$ cat src/rtl/gray_pkg.sv
// Gray-code helpers shared by the pointer CDC blocks of the async FIFO.
// The functions work on a 32-bit word; callers zero-extend and truncate to their width.
package gray_pkg;

  localparam int SYNC_STAGES_MIN = 2;
  localparam int SYNC_STAGES_MAX = 4;
  localparam int GRAY_MAX_W      = 32;

  typedef logic [GRAY_MAX_W-1:0] gray_word_t;

  function automatic gray_word_t bin_to_gray(input gray_word_t bin);
    return bin ^ (bin >> 1);
  endfunction

  // Zero bits above the caller's width decode to zero, so truncation stays exact.
  function automatic gray_word_t gray_to_bin(input gray_word_t gray);
    gray_word_t bin;
    bin[GRAY_MAX_W-1] = gray[GRAY_MAX_W-1];
    for (int i = GRAY_MAX_W-2; i >= 0; i--) begin
      bin[i] = bin[i+1] ^ gray[i];
    end
    return bin;
  endfunction

endpackage

$ cat src/rtl/gray_sync_chain.sv
// Multi-flop synchronizer: STAGES back-to-back async-reset registers, no logic in between.
module gray_sync_chain #(
  parameter int WIDTH  = 8,
  parameter int STAGES = 2
) (
  input  logic             i_clk,
  input  logic             i_rst,
  input  logic [WIDTH-1:0] i_d,
  output logic [WIDTH-1:0] o_q
);

  (* ASYNC_REG = "TRUE", DONT_TOUCH = "TRUE" *)
  logic [STAGES-1:0][WIDTH-1:0] r_stage;

  always_ff @(posedge i_clk or posedge i_rst) begin
    if (i_rst) r_stage <= '0;
    else       r_stage <= {r_stage[STAGES-2:0], i_d};
  end

  assign o_q = r_stage[STAGES-1];

endmodule

$ cat src/rtl/gray_ptr_sync.sv
// Brings a foreign-domain binary pointer into sys_clk_i: Gray encode, synchronize, decode.
module gray_ptr_sync
  import gray_pkg::*;
#(
  parameter int DATA_WIDTH  = 8,
  parameter int SYNC_STAGES = 2
) (
  input  logic                  sys_clk_i,
  input  logic                  sys_rst_i,
  input  logic [DATA_WIDTH-1:0] bin_i,
  output logic [DATA_WIDTH-1:0] gray_o,
  output logic [DATA_WIDTH-1:0] sync_gray_o,
  output logic [DATA_WIDTH-1:0] bin_o
);

  generate
    if (SYNC_STAGES < SYNC_STAGES_MIN || SYNC_STAGES > SYNC_STAGES_MAX) begin : g_bad_stages
      $error("gray_ptr_sync: SYNC_STAGES must be in 2..4");
    end
    if (DATA_WIDTH < 1 || DATA_WIDTH > GRAY_MAX_W) begin : g_bad_width
      $error("gray_ptr_sync: DATA_WIDTH must be in 1..32");
    end
  endgenerate

  logic [DATA_WIDTH-1:0] w_gray;
  logic [DATA_WIDTH-1:0] w_sync;

  assign w_gray = DATA_WIDTH'(bin_to_gray(GRAY_MAX_W'(bin_i)));

  gray_sync_chain #(
    .WIDTH  (DATA_WIDTH),
    .STAGES (SYNC_STAGES)
  ) u_sync (
    .i_clk (sys_clk_i),
    .i_rst (sys_rst_i),
    .i_d   (w_gray),
    .o_q   (w_sync)
  );

  assign gray_o      = w_gray;
  assign sync_gray_o = w_sync;
  assign bin_o       = DATA_WIDTH'(gray_to_bin(GRAY_MAX_W'(w_sync)));

endmodule

$ cat config.mk
export PLATFORM = asap7
export DESIGN_NAME = gray_ptr_sync
export DESIGN_NICKNAME = d
export VERILOG_FILES = /design/src/rtl/gray_pkg.sv /design/src/rtl/gray_sync_chain.sv /design/src/rtl/gray_ptr_sync.sv
export SDC_FILE = /design/constraint.sdc
export NUM_CORES = 1
export LEC_CHECK = 0
export BUFFER_PORTS_ARGS = -buffer_cell BUFx2_ASAP7_75t_R
export CAP_MARGIN = 20
export CORE_AREA = 1 1 6.9 7.1
export CORNER = WC
export CTS_CLUSTER_SIZE = 16
export DETAILED_ROUTE_END_ITERATION = 8
export DIE_AREA = 0 0 7.9 8.1
export PLACE_DENSITY_LB_ADDON = 0.08
export SLEW_MARGIN = 20
export SYNTH_ARGS = -nofsm -noshare
export SYNTH_HDL_FRONTEND = slang
export SYNTH_HIERARCHICAL = 1
export SYNTH_MINIMUM_KEEP_SIZE = 0
export SYNTH_SLANG_ARGS = --single-unit
$ cat constraint.sdc
# times in ps, capacitances in fF
create_clock -name sys_clk_i -period 700 [get_ports sys_clk_i]
set_input_delay 140 -clock sys_clk_i [delete_from_list [all_inputs] [get_ports sys_clk_i]]
set_output_delay 140 -clock sys_clk_i [all_outputs]
set_load 3 [all_outputs]
# Yosys cells after proc, flatten, opt, wreduce, memory -nomap -nowiden
# Cells that the tools add are included.
# Widths: inputs -> output; s select.
# totals
regBits	16
in_bits	10
out_inout_bits	24
wordCells	10
# op_classes
bitwise	8
# ops
op	n
$xor 8x7->8	1
$xor 1x1->1	7

# Longest topological paths before layout
# Gate-level depths: netlist of the first run.
# logic_depth
word_depth	7
mapped_depth	6

# By module
# The synthesis of the first run kept the hierarchy.
# by_module_without_submodules
mod	cells_per_inst	area_each_um2	n_inst
gray_sync_chain	42	7.932	1
gray_ptr_sync	24	3.558	1

# Least setup slack after synthesis of the first run
# OpenSTA, ideal clock, no wires.
# synth_path
path_type	register to output
startpoint	reg u_sync.r_stage, in the netlist u_sync/o_q[7]
endpoint	out bin_o[1]
path_slack_ps	240.4
path_buffers	1
stages_incl_launch_ff	6
arrival_time_ps	319.6
path_cell_list	DFFASRHQNx1 > INVx3 > BUFx2 > XNOR2x1 > XNOR2x1 > XNOR2x2
# synth_via
elab_chain_cells	6
# synth_lines
element	line	source
start: declaration	gray_sync_chain.sv:13	logic [STAGES-1:0][WIDTH-1:0] r_stage;
start signal: assignment	gray_sync_chain.sv:17	else r_stage <= {r_stage[STAGES-2:0], i_d};
$xor 1x1->1 (6 in a row)	gray_pkg.sv:20	bin[i] = bin[i+1] ^ gray[i];
end: declaration	gray_ptr_sync.sv:13	output logic [DATA_WIDTH-1:0] bin_o
# Every way passes these cells.

# Worst setup path after layout of the first run
# Same ends and word-level chain as after synthesis.

==> results by group, run 1 <==
Synthesis
  – Yosys top cell area share: 0.528
  – Seq cells post-synth: 16
  – Dominant synthesized flop cell: DFFASRHQNx1
  – Largest area contributor in the netlist: DFFASRHQNx1
  – Post-synthesis sequential area ratio: 0.528
  – Mapped cell area: 11.5 um^2
  – Cells after Synth: 66
  – Synth cell count leaders: INVx3, DFFASRHQNx1, BUFx2
  – Synth cell types: 9
  – Avg Cell Area, Syn: 0.174 um^2
  – Top-count cell post-synth: INVx3
  – Top cells by area, synth: DFFASRHQNx1, XNOR2x2, INVx3
  – Warnings, synthesis: 37
  – Async S/R FF share, synth: 1.00

STA
  – Max Transition Viols Final: 0
  – Fin. Hold Viols: 0
  – Endpoints failing setup: 0
  – Min cycle time layout: 527 ps
  – Period utilisation layout: 0.754
  – Worst-margin pin slew: 72.4 ps
  – Fmax: 1.90 GHz
  – RSZ-0062 raised after global routing: no
  – Setup Skew: 0.127 ps
  – Setup TNS after final layout: 0 ps
  – Slew Limit Headroom: 0.774

Placed design
  – I/O Buffers: 33
  – HPWL after DPL: 125 um
  – Routability Congestion: 0.498

Die
  – # rows: 22
  – Total core area: 34.6 um^2
  – Die X: 7.90 um
  – I/O pins: 34
  – Full die area: 64.0 um^2
  – Chip height: 8.10 um
  – Starting Density: 0.332

Detailed routing
  – Routed via count: 561
  – WL M3: 62 um
  – DRT Wirelength: 135 um
  – WL per Instance: 0.894 um
  – Via/cell ratio: 3.72
  – Antenna Violating Nets Remaining: 0
  – M2 wire length: 30 um
  – Post-route DRC: 0
  – DRT iter0 DRCs: 1
  – 1st-pass router iterations: 2
  – M4 routed WL: 28 um

Global route
  – Overall Global Routing Usage: 0.0304
  – Largest net degree at the start of global routing: 17
  – First-pass GRT wire length: 234 um
  – Vias in the first global route: 619
  – GRT overflow: 0

Setup path
  – Critical path arrival: 387 ps
  – Slowest CP cell: DFFASRHQNx1
  – Most used cell, CP: XNOR2x1
  – Reg-to-Reg End: u_sync/o_q[0]
  – Worst path buffer plus inverter count: 2
  – Kind of critical path: flip-flop to output port
  – CP max stage delay: 103 ps
  – Top delay family on crit path: XOR/XNOR gates
  – R2R cell count: 1
  – Crit path required time: 560 ps
  – Reg2reg setup slack: 559 ps
  – Crit Path Max Fanout: 3
  – Crit end category: output port
  – Startpoint class of the critical path: flip-flop
  – Crit. path cell count: 5
  – Cell Chain, Critical Path: INVx3 -> XNOR2x1 -> XNOR2x1 -> XNOR2x2 -> BUFx2
  – Worst r2r src: u_sync/r_stage[0]

Min path
  – Hold Crit Endpoint: u_sync/o_q[1]
  – Worst Hold Launch: u_sync/r_stage[1]
  – Hold path cells: 1
  – HP Class: flip-flop to flip-flop

CTS
  – CTS buffer count: 3
  – TritonCTS clock tree: built
  – CTS Hold Buffers Added: 0
  – CTS Root Cell: BUFx2
  – # Post-CTS Setup Buffers: 0
  – Worst skew pair latency: 61 ps
  – H-tree Lvls: 1
  – Clock transition at path regs: 36 ps
  – Clock buffer depth: 2
  – CTS resizes: 0
  – Clk sinks: 16

Pwr
  – Pwr Total: 60.0 uW
  – Leak: 127 nW
  – Sw frac: 0.372
  – PD cells: 3910 mW/mm^2
  – Combinational fraction of design power: 0.497
  – Internal power: 37.6 uW
  – Peak supply drop: 2110 uV
  – Register share of total power: 0.353
  – Clock share of power: 0.149
  – P_sw: 22.3 uW

Final layout
  – Final nets: 119
  – Ratio of cells with drive above 1 in the final layout: 0.645
  – Area delta synth->final: 33.4%
  – Final core occ: 0.442
  – Diode count: 0

Outcome
  – Status: completed

Job
  – Maxcap violations: 0
-- layout by cell type, fill, tap and decap left out --
cell type    count
TIEHIx1         16
XNOR2x1          5
INVx4            1
BUFx2           36
DFFASRHQNx1     16
INVx3           17
INVx1            1
XOR2x2           7
XNOR2x2          8
-- layer usage --
metal,vias up,GRT usage,share of wire
M1,225,-,-
M2,272,0.0385,0.22
M3,46,0.0614,0.46
M4,18,0.0262,0.21
M5,0,0.0250,0.096
M6,0,0,0
M7,-,0,0
-- registers in the layout (all words and copies together) (netlist names) --
register	cells
u_sync/o_q	8
u_sync/r_stage	8
-- power by group through the flow --
stage / Sequential (mW) / Clock [mW] / Combinational, mW
after global placement: 0.0217 / 0 / 0.0300
after floorplan: 0.0216 / 0 / 0.0225
after detailed placement: 0.0217 / 0 / 0.0303
after global routing: 0.0213 / 0.0100 / 0.0311
after CTS: 0.0212 / 0.00926 / 0.0303
final: 0.0212 / 0.00895 / 0.0298
-- cell type report --
cell class              count  area (um^2)
flip-flops and latches     16         6.07
multi-input cells          20         3.28
repair buffers             33         2.41
clock buffers               3        0.219
fillers                   189         19.3
inverters                  19         1.37
well taps                  44         1.28
tie cells                  16        0.700
-- kinds of logic (layout without fill, tap and decap cells) --
| kind of cell | Yosys count | after routing | share of synthesized area |
|---|---|---|---|
| XOR/XNOR | 20 | 20 | 0.286 |
| flip-flops | 16 | 16 | 0.528 |
| buffers and inverters | 29 | 55 | 0.183 |
| other | 1 | 16 | 0.00381 |
-- through the flow --
stage | instances | hold WS [ps] | cell area, um^2 | worst slack [ps]
after floorplan | 81 | 74.3 | 12.1 | 240
after global placement | 148 | 74.4 | 15.1 | 247
after detailed placement | 148 | 74.6 | 15.1 | 244
after CTS | 151 | 73.4 | 15.3 | 169
after global routing | 151 | 74.1 | 15.3 | 158
final | 151 | 73.3 | 15.3 | 173
-- worst max path at each step --
stage | startpoint | to | slack (ps)
after floorplan | u_sync/o_q[7] | bin_o[1] | 240
after global placement | u_sync/o_q[7] | bin_o[1] | 247
after detailed placement | u_sync/o_q[7] | bin_o[1] | 244
after CTS | u_sync/o_q[7] | bin_o[1] | 169
after global routing | u_sync/o_q[7] | bin_o[1] | 158
final | u_sync/o_q[7] | bin_o[1] | 173
No activity file was read; power rests on OpenSTA's default activity.
==> inputs of run 2 (changes only) <==
clock period = 520 ps   (was 700 ps; I/O delays follow)
==> results by group, run 2 (synthesized netlist as in run 1, its figures left out) <==
Die
  – # rows: 22
  – Starting Density: 0.332
  – Die X: 7.90 um
  – Total core area: 34.6 um^2
  – I/O pins: 34
  – Chip height: 8.10 um
  – Full die area: 64.0 um^2

Pwr
  – Pwr Total: 80.8 uW
  – Combinational fraction of design power: 0.497
  – Leak: 127 nW
  – Internal power: 50.6 uW
  – Sw frac: 0.373
  – Clock share of power: 0.150
  – PD cells: 5270 mW/mm^2
  – Peak supply drop: 3190 uV
  – Register share of total power: 0.353
  – P_sw: 30.1 uW

Global route
  – Overall Global Routing Usage: 0.0301
  – Vias in the first global route: 630
  – First-pass GRT wire length: 234 um
  – GRT overflow: 0
  – Largest net degree at the start of global routing: 17

Setup path
  – Kind of critical path: flip-flop to output port
  – Crit Path Max Fanout: 3
  – Slowest CP cell: DFFASRHQNx1
  – Critical path arrival: 388 ps
  – Startpoint class of the critical path: flip-flop
  – Crit path required time: 416 ps
  – CP max stage delay: 103 ps
  – Top delay family on crit path: XOR/XNOR gates
  – Crit end category: output port
  – Worst path buffer plus inverter count: 2
  – Most used cell, CP: XNOR2x1
  – Cell Chain, Critical Path: INVx3 -> XNOR2x1 -> XNOR2x1 -> XNOR2x2 -> BUFx2

CTS
  – CTS resizes: 0
  – H-tree Lvls: 1
  – CTS Hold Buffers Added: 0
  – Clk sinks: 16
  – # Post-CTS Setup Buffers: 0
  – CTS Root Cell: BUFx2
  – Clock buffer depth: 2
  – Worst skew pair latency: 61 ps
  – CTS buffer count: 3
  – TritonCTS clock tree: built
  – Clock transition at path regs: 36 ps

STA
  – Fin. Hold Viols: 0
  – Slew Limit Headroom: 0.773
  – Setup Skew: 0.124 ps
  – Period utilisation layout: 0.946
  – Max Transition Viols Final: 0
  – Worst-margin pin slew: 72.6 ps
  – Min cycle time layout: 492 ps
  – Setup TNS after final layout: 0 ps
  – Fmax: 2.03 GHz
  – Endpoints failing setup: 0
  – Min Hold Slack: 44.9 ps
  – RSZ-0062 raised after global routing: no

Placed design
  – Routability Congestion: 0.498
  – I/O Buffers: 33
  – HPWL after DPL: 127 um

Job
  – Maxcap violations: 0

Detailed routing
  – DRT Wirelength: 136 um
  – WL per Instance: 0.901 um
  – 1st-pass router iterations: 2
  – Via/cell ratio: 3.74
  – Routed via count: 564
  – Antenna Violating Nets Remaining: 0
  – Post-route DRC: 0
  – DRT iter0 DRCs: 8

Final layout
  – Multi-input logic area: 3.28 um^2
  – Fillers: 188
  – Most frequent cells in the layout: BUFx2, INVx3, DFFASRHQNx1, TIEHIx1, XNOR2x2
  – Diode count: 0
  – FF/Latch Area: 6.07 um^2
  – Most common cell after layout, fill and taps aside: BUFx2
  – Final core occ: 0.442
  – Ratio of cells with drive above 1 in the final layout: 0.645
  – Area delta synth->final: 33.4%
  – Final nets: 119

Min path
  – HP Class: input port to flip-flop

Outcome
  – Status: completed
-- run 2: layout make-up --
class	instances	share of cell area
clock buffer	3	0.0143
inverter	19	0.0894
multi-input combinational	20	0.214
sequential	16	0.396
tap	44	0.0837
tie	16	0.0457
timing repair buffer	33	0.157
-- run 2: power groups by stage --
stage	Sequential, mW	Clock [mW]	Combinational, mW
after detailed placement	0.0292	0	0.0408
after global placement	0.0291	0	0.0404
after CTS	0.0285	0.0125	0.0408
final	0.0285	0.0121	0.0402
after floorplan	0.0291	0	0.0303
after global routing	0.0286	0.0136	0.0419
-- run 2: metrics by stage --
stage / worst slack (ps) / cell area [um^2] / instances
6_report: 28.2 / 15.3 / 151
3_3_place_gp: 103 / 15.1 / 148
3_5_place_dp: 99.4 / 15.1 / 148
5_1_grt: 13.0 / 15.3 / 151
4_1_cts: 24.4 / 15.3 / 151
2_1_floorplan: 96.4 / 12.1 / 81
-- run 2: path summary, 6_finish.rpt --
| kind | start | to | slack [ps] | depth (start not counted) |
|---|---|---|---|---|
| setup / recovery | u_sync/o_q[7] | bin_o[1] | 28 | 5 |
| hold / removal | bin_i[7] | u_sync/r_stage[7] | 45 | 1 |
| setup reg to reg | u_sync/r_stage[0] | u_sync/o_q[0] | 379 | 1 |
| hold reg to reg | u_sync/r_stage[1] | u_sync/o_q[1] | 73 | 1 |
| max in group asynchronous | sys_rst_i | u_sync/r_stage[7] | 440 | 2 |
| min in group asynchronous | sys_rst_i | u_sync/o_q[6] | 52 | 2 |
-- run 2: per-layer routing --
metal | track usage | up-vias | wire length (um)
M1 | - | 226 | -
M2 | 0.0373 | 281 | 30
M3 | 0.0609 | 42 | 66
M4 | 0.0289 | 15 | 28
M5 | 0.0224 | 0 | 11
M6 | 0 | 0 | 0
M7 | 0 | - | 0
==> inputs of run 3 (changes only) <==
ABC_AREA = 1   (was unset)
CAP_MARGIN = unset   (was 20)
CORE_AREA = 1 1 7.5 7.7   (was 1 1 6.9 7.1)
DIE_AREA = 0 0 8.5 8.7   (was 0 0 7.9 8.1)
SYNTH_HIERARCHICAL = unset   (was 1)
SYNTH_MINIMUM_KEEP_SIZE = unset   (was 0)
==> results by group, run 3 <==
Detailed routing
  – DRT Wirelength: 208 um
  – Routed via count: 891
  – M4 routed WL: 32 um
  – Via/cell ratio: 4.52
  – DRT iter0 DRCs: 1
  – 1st-pass router iterations: 2
  – Post-route DRC: 0
  – Max layer used: M5
  – WL per Instance: 1.06 um
  – WL M3: 108 um
  – Antenna Violating Nets Remaining: 0
  – M2 wire length: 59 um

Die
  – Die X: 8.50 um
  – I/O pins: 34
  – Starting Density: 0.344
  – Chip height: 8.70 um
  – # rows: 24
  – Total core area: 41.6 um^2
  – Full die area: 74.0 um^2

Placed design
  – Post-place setup slack: -21.3 ps
  – Placed cells: 193
  – I/O Buffers: 33
  – Placed Instance Area: 18.7 um^2
  – HPWL after DPL: 189 um
  – Routability Congestion: 0.500

Final layout
  – Ratio of cells with drive above 1 in the final layout: 0.463
  – Post-Layout Inst Area: 19.1 um^2
  – Area delta synth->final: 33.5%
  – Fillers: 231
  – Fin cells: 197
  – Final nets: 161
  – Final core occ: 0.459
  – Most common cell after layout, fill and taps aside: BUFx2
  – Most frequent cells in the layout: BUFx2, DFFASRHQNx1, TIEHIx1, AOI21x1
  – Diode count: 0

Synthesis
  – Post-synthesis sequential area ratio: 0.423
  – Async S/R FF share, synth: 1.00
  – Largest area contributor in the netlist: DFFASRHQNx1
  – Top-count cell post-synth: DFFASRHQNx1
  – Avg Cell Area, Syn: 0.146 um^2
  – Warnings, synthesis: 5
  – Top cells by area, synth: DFFASRHQNx1, AOI21x1, OAI21x1
  – Yosys top cell area share: 0.423
  – Mapped cell area: 14.3 um^2
  – Dominant synthesized flop cell: DFFASRHQNx1
  – Cells after Synth: 98
  – Synth cell types: 19
  – Seq cells post-synth: 16
  – Synth cell count leaders: DFFASRHQNx1, AOI21x1, INVx1, OAI21x1, BUFx2

Pwr
  – Leak: 162 nW
  – Pwr Total: 80.6 uW
  – Peak supply drop: 652 uV
  – PD cells: 4220 mW/mm^2

Outcome
  – Status: finished, violations left
  – Failing checks: setup timing

CTS
  – CTS Root Cell: BUFx2
  – CTS buffer count: 3
  – Clock buffer depth: 2
  – TritonCTS clock tree: built
  – H-tree Lvls: 1
  – Clk sinks: 16
  – Worst skew pair latency: 61 ps
  – Clock transition at path regs: 37 ps

STA
  – Slew Limit Headroom: 0.384
  – Fmax: 1.66 GHz
  – Endpoints failing setup: 4
  – Max Transition Viols Final: 0
  – RSZ-0062 raised after global routing: yes
  – Min cycle time layout: 601 ps
  – Setup TNS after final layout: -219 ps
  – Period utilisation layout: 1.16
  – Setup Skew: 4.37 ps
  – Worst-margin pin slew: 197 ps
  – Fin. Hold Viols: 0
  – PnR worst setup slack: -80.8 ps
  – Min Hold Slack: 44.2 ps

Global route
  – Vias in the first global route: 877
  – Overall Global Routing Usage: 0.0373
  – First-pass GRT wire length: 344 um
  – Largest net degree at the start of global routing: 17
  – GRT overflow: 0

Setup path
  – Crit end category: output port
  – Slowest CP cell: DFFASRHQNx1
  – Crit path required time: 416 ps
  – Crit Path Max Fanout: 4
  – Startpoint class of the critical path: flip-flop
  – Critical path arrival: 497 ps
  – Kind of critical path: flip-flop to output port
  – Cell Chain, Critical Path: XOR2x2 -> NOR2x1 -> OAI21x1 -> AOI21x1 -> OAI21x1 -> NAND3x1 -> AOI21x1 -> NOR2x2 -> BUFx6f
  – CP max stage delay: 121 ps

Min path
  – HP Class: input port to flip-flop

Job
  – Maxcap violations: 0
[run 3: critical path, delay by kind of cell, from the launching register on]
kind,cells,cell delay (ps)
AOI/OAI and AO/OA,4,118
xor gates and xnor gates,1,83
buffers and inverters,1,29
DFF,1,121
and+or+nand+nor,3,81
[run 3: timing repair]
item	in CTS	in global routing
hold buffers	0	0
setup buffers	1	0
resized for setup	4	2
gates cloned	0	0
hold endpoints to repair	0	0
pin swaps	12	7
setup endpoints to repair	4	4
[run 3: cell type report]
class	count	area, um^2	area share
Sequential cell	16	6.07	0.317
Timing Repair Buffer	47	3.69	0.193
Inverter	17	0.831	0.0434
Tap cell	48	1.40	0.0732
Clock buffer	3	0.219	0.0114
Multi-Input combinational cell	50	6.23	0.325
Tie cell	16	0.700	0.0366
[run 3: kinds of logic (layout without fill, tap and decap cells)]
group	Yosys count	after routing	synth area share
buffers and inverters	31	67	0.143
AOI/OAI and AO/OA	23	23	0.187
and+or+nand+nor	19	19	0.154
DFF	16	16	0.423
xor gates and xnor gates	8	8	0.0895
other	1	16	0.00305
[run 3: final timing paths]
path / startpoint / endpoint / slack (ps) / depth (start not counted)
max: u_sync.o_q[6] / bin_o[0] / -81 / 9
min: bin_i[7] / u_sync.r_stage[7] / 44 / 1
max reg2reg: u_sync.r_stage[4] / u_sync.o_q[4] / 386 / 1
min reg2reg: u_sync.r_stage[3] / u_sync.o_q[3] / 62 / 1
max in group asynchronous: sys_rst_i / u_sync.o_q[7] / 391 / 2
min in group asynchronous: sys_rst_i / u_sync.o_q[0] / 84 / 2
[run 3: power by group]
part,internal [mW],switching [mW]
registers,0.0266,0.00196
clock network,0.00464,0.00752
logic,0.0169,0.0229
[run 3: layer usage]
metal  up-vias  GRT usage
M4          13     0.0291
M3          42     0.0756
M1         374          -
M7           -          0
M6           0          0
M2         462     0.0591
M5           0     0.0197
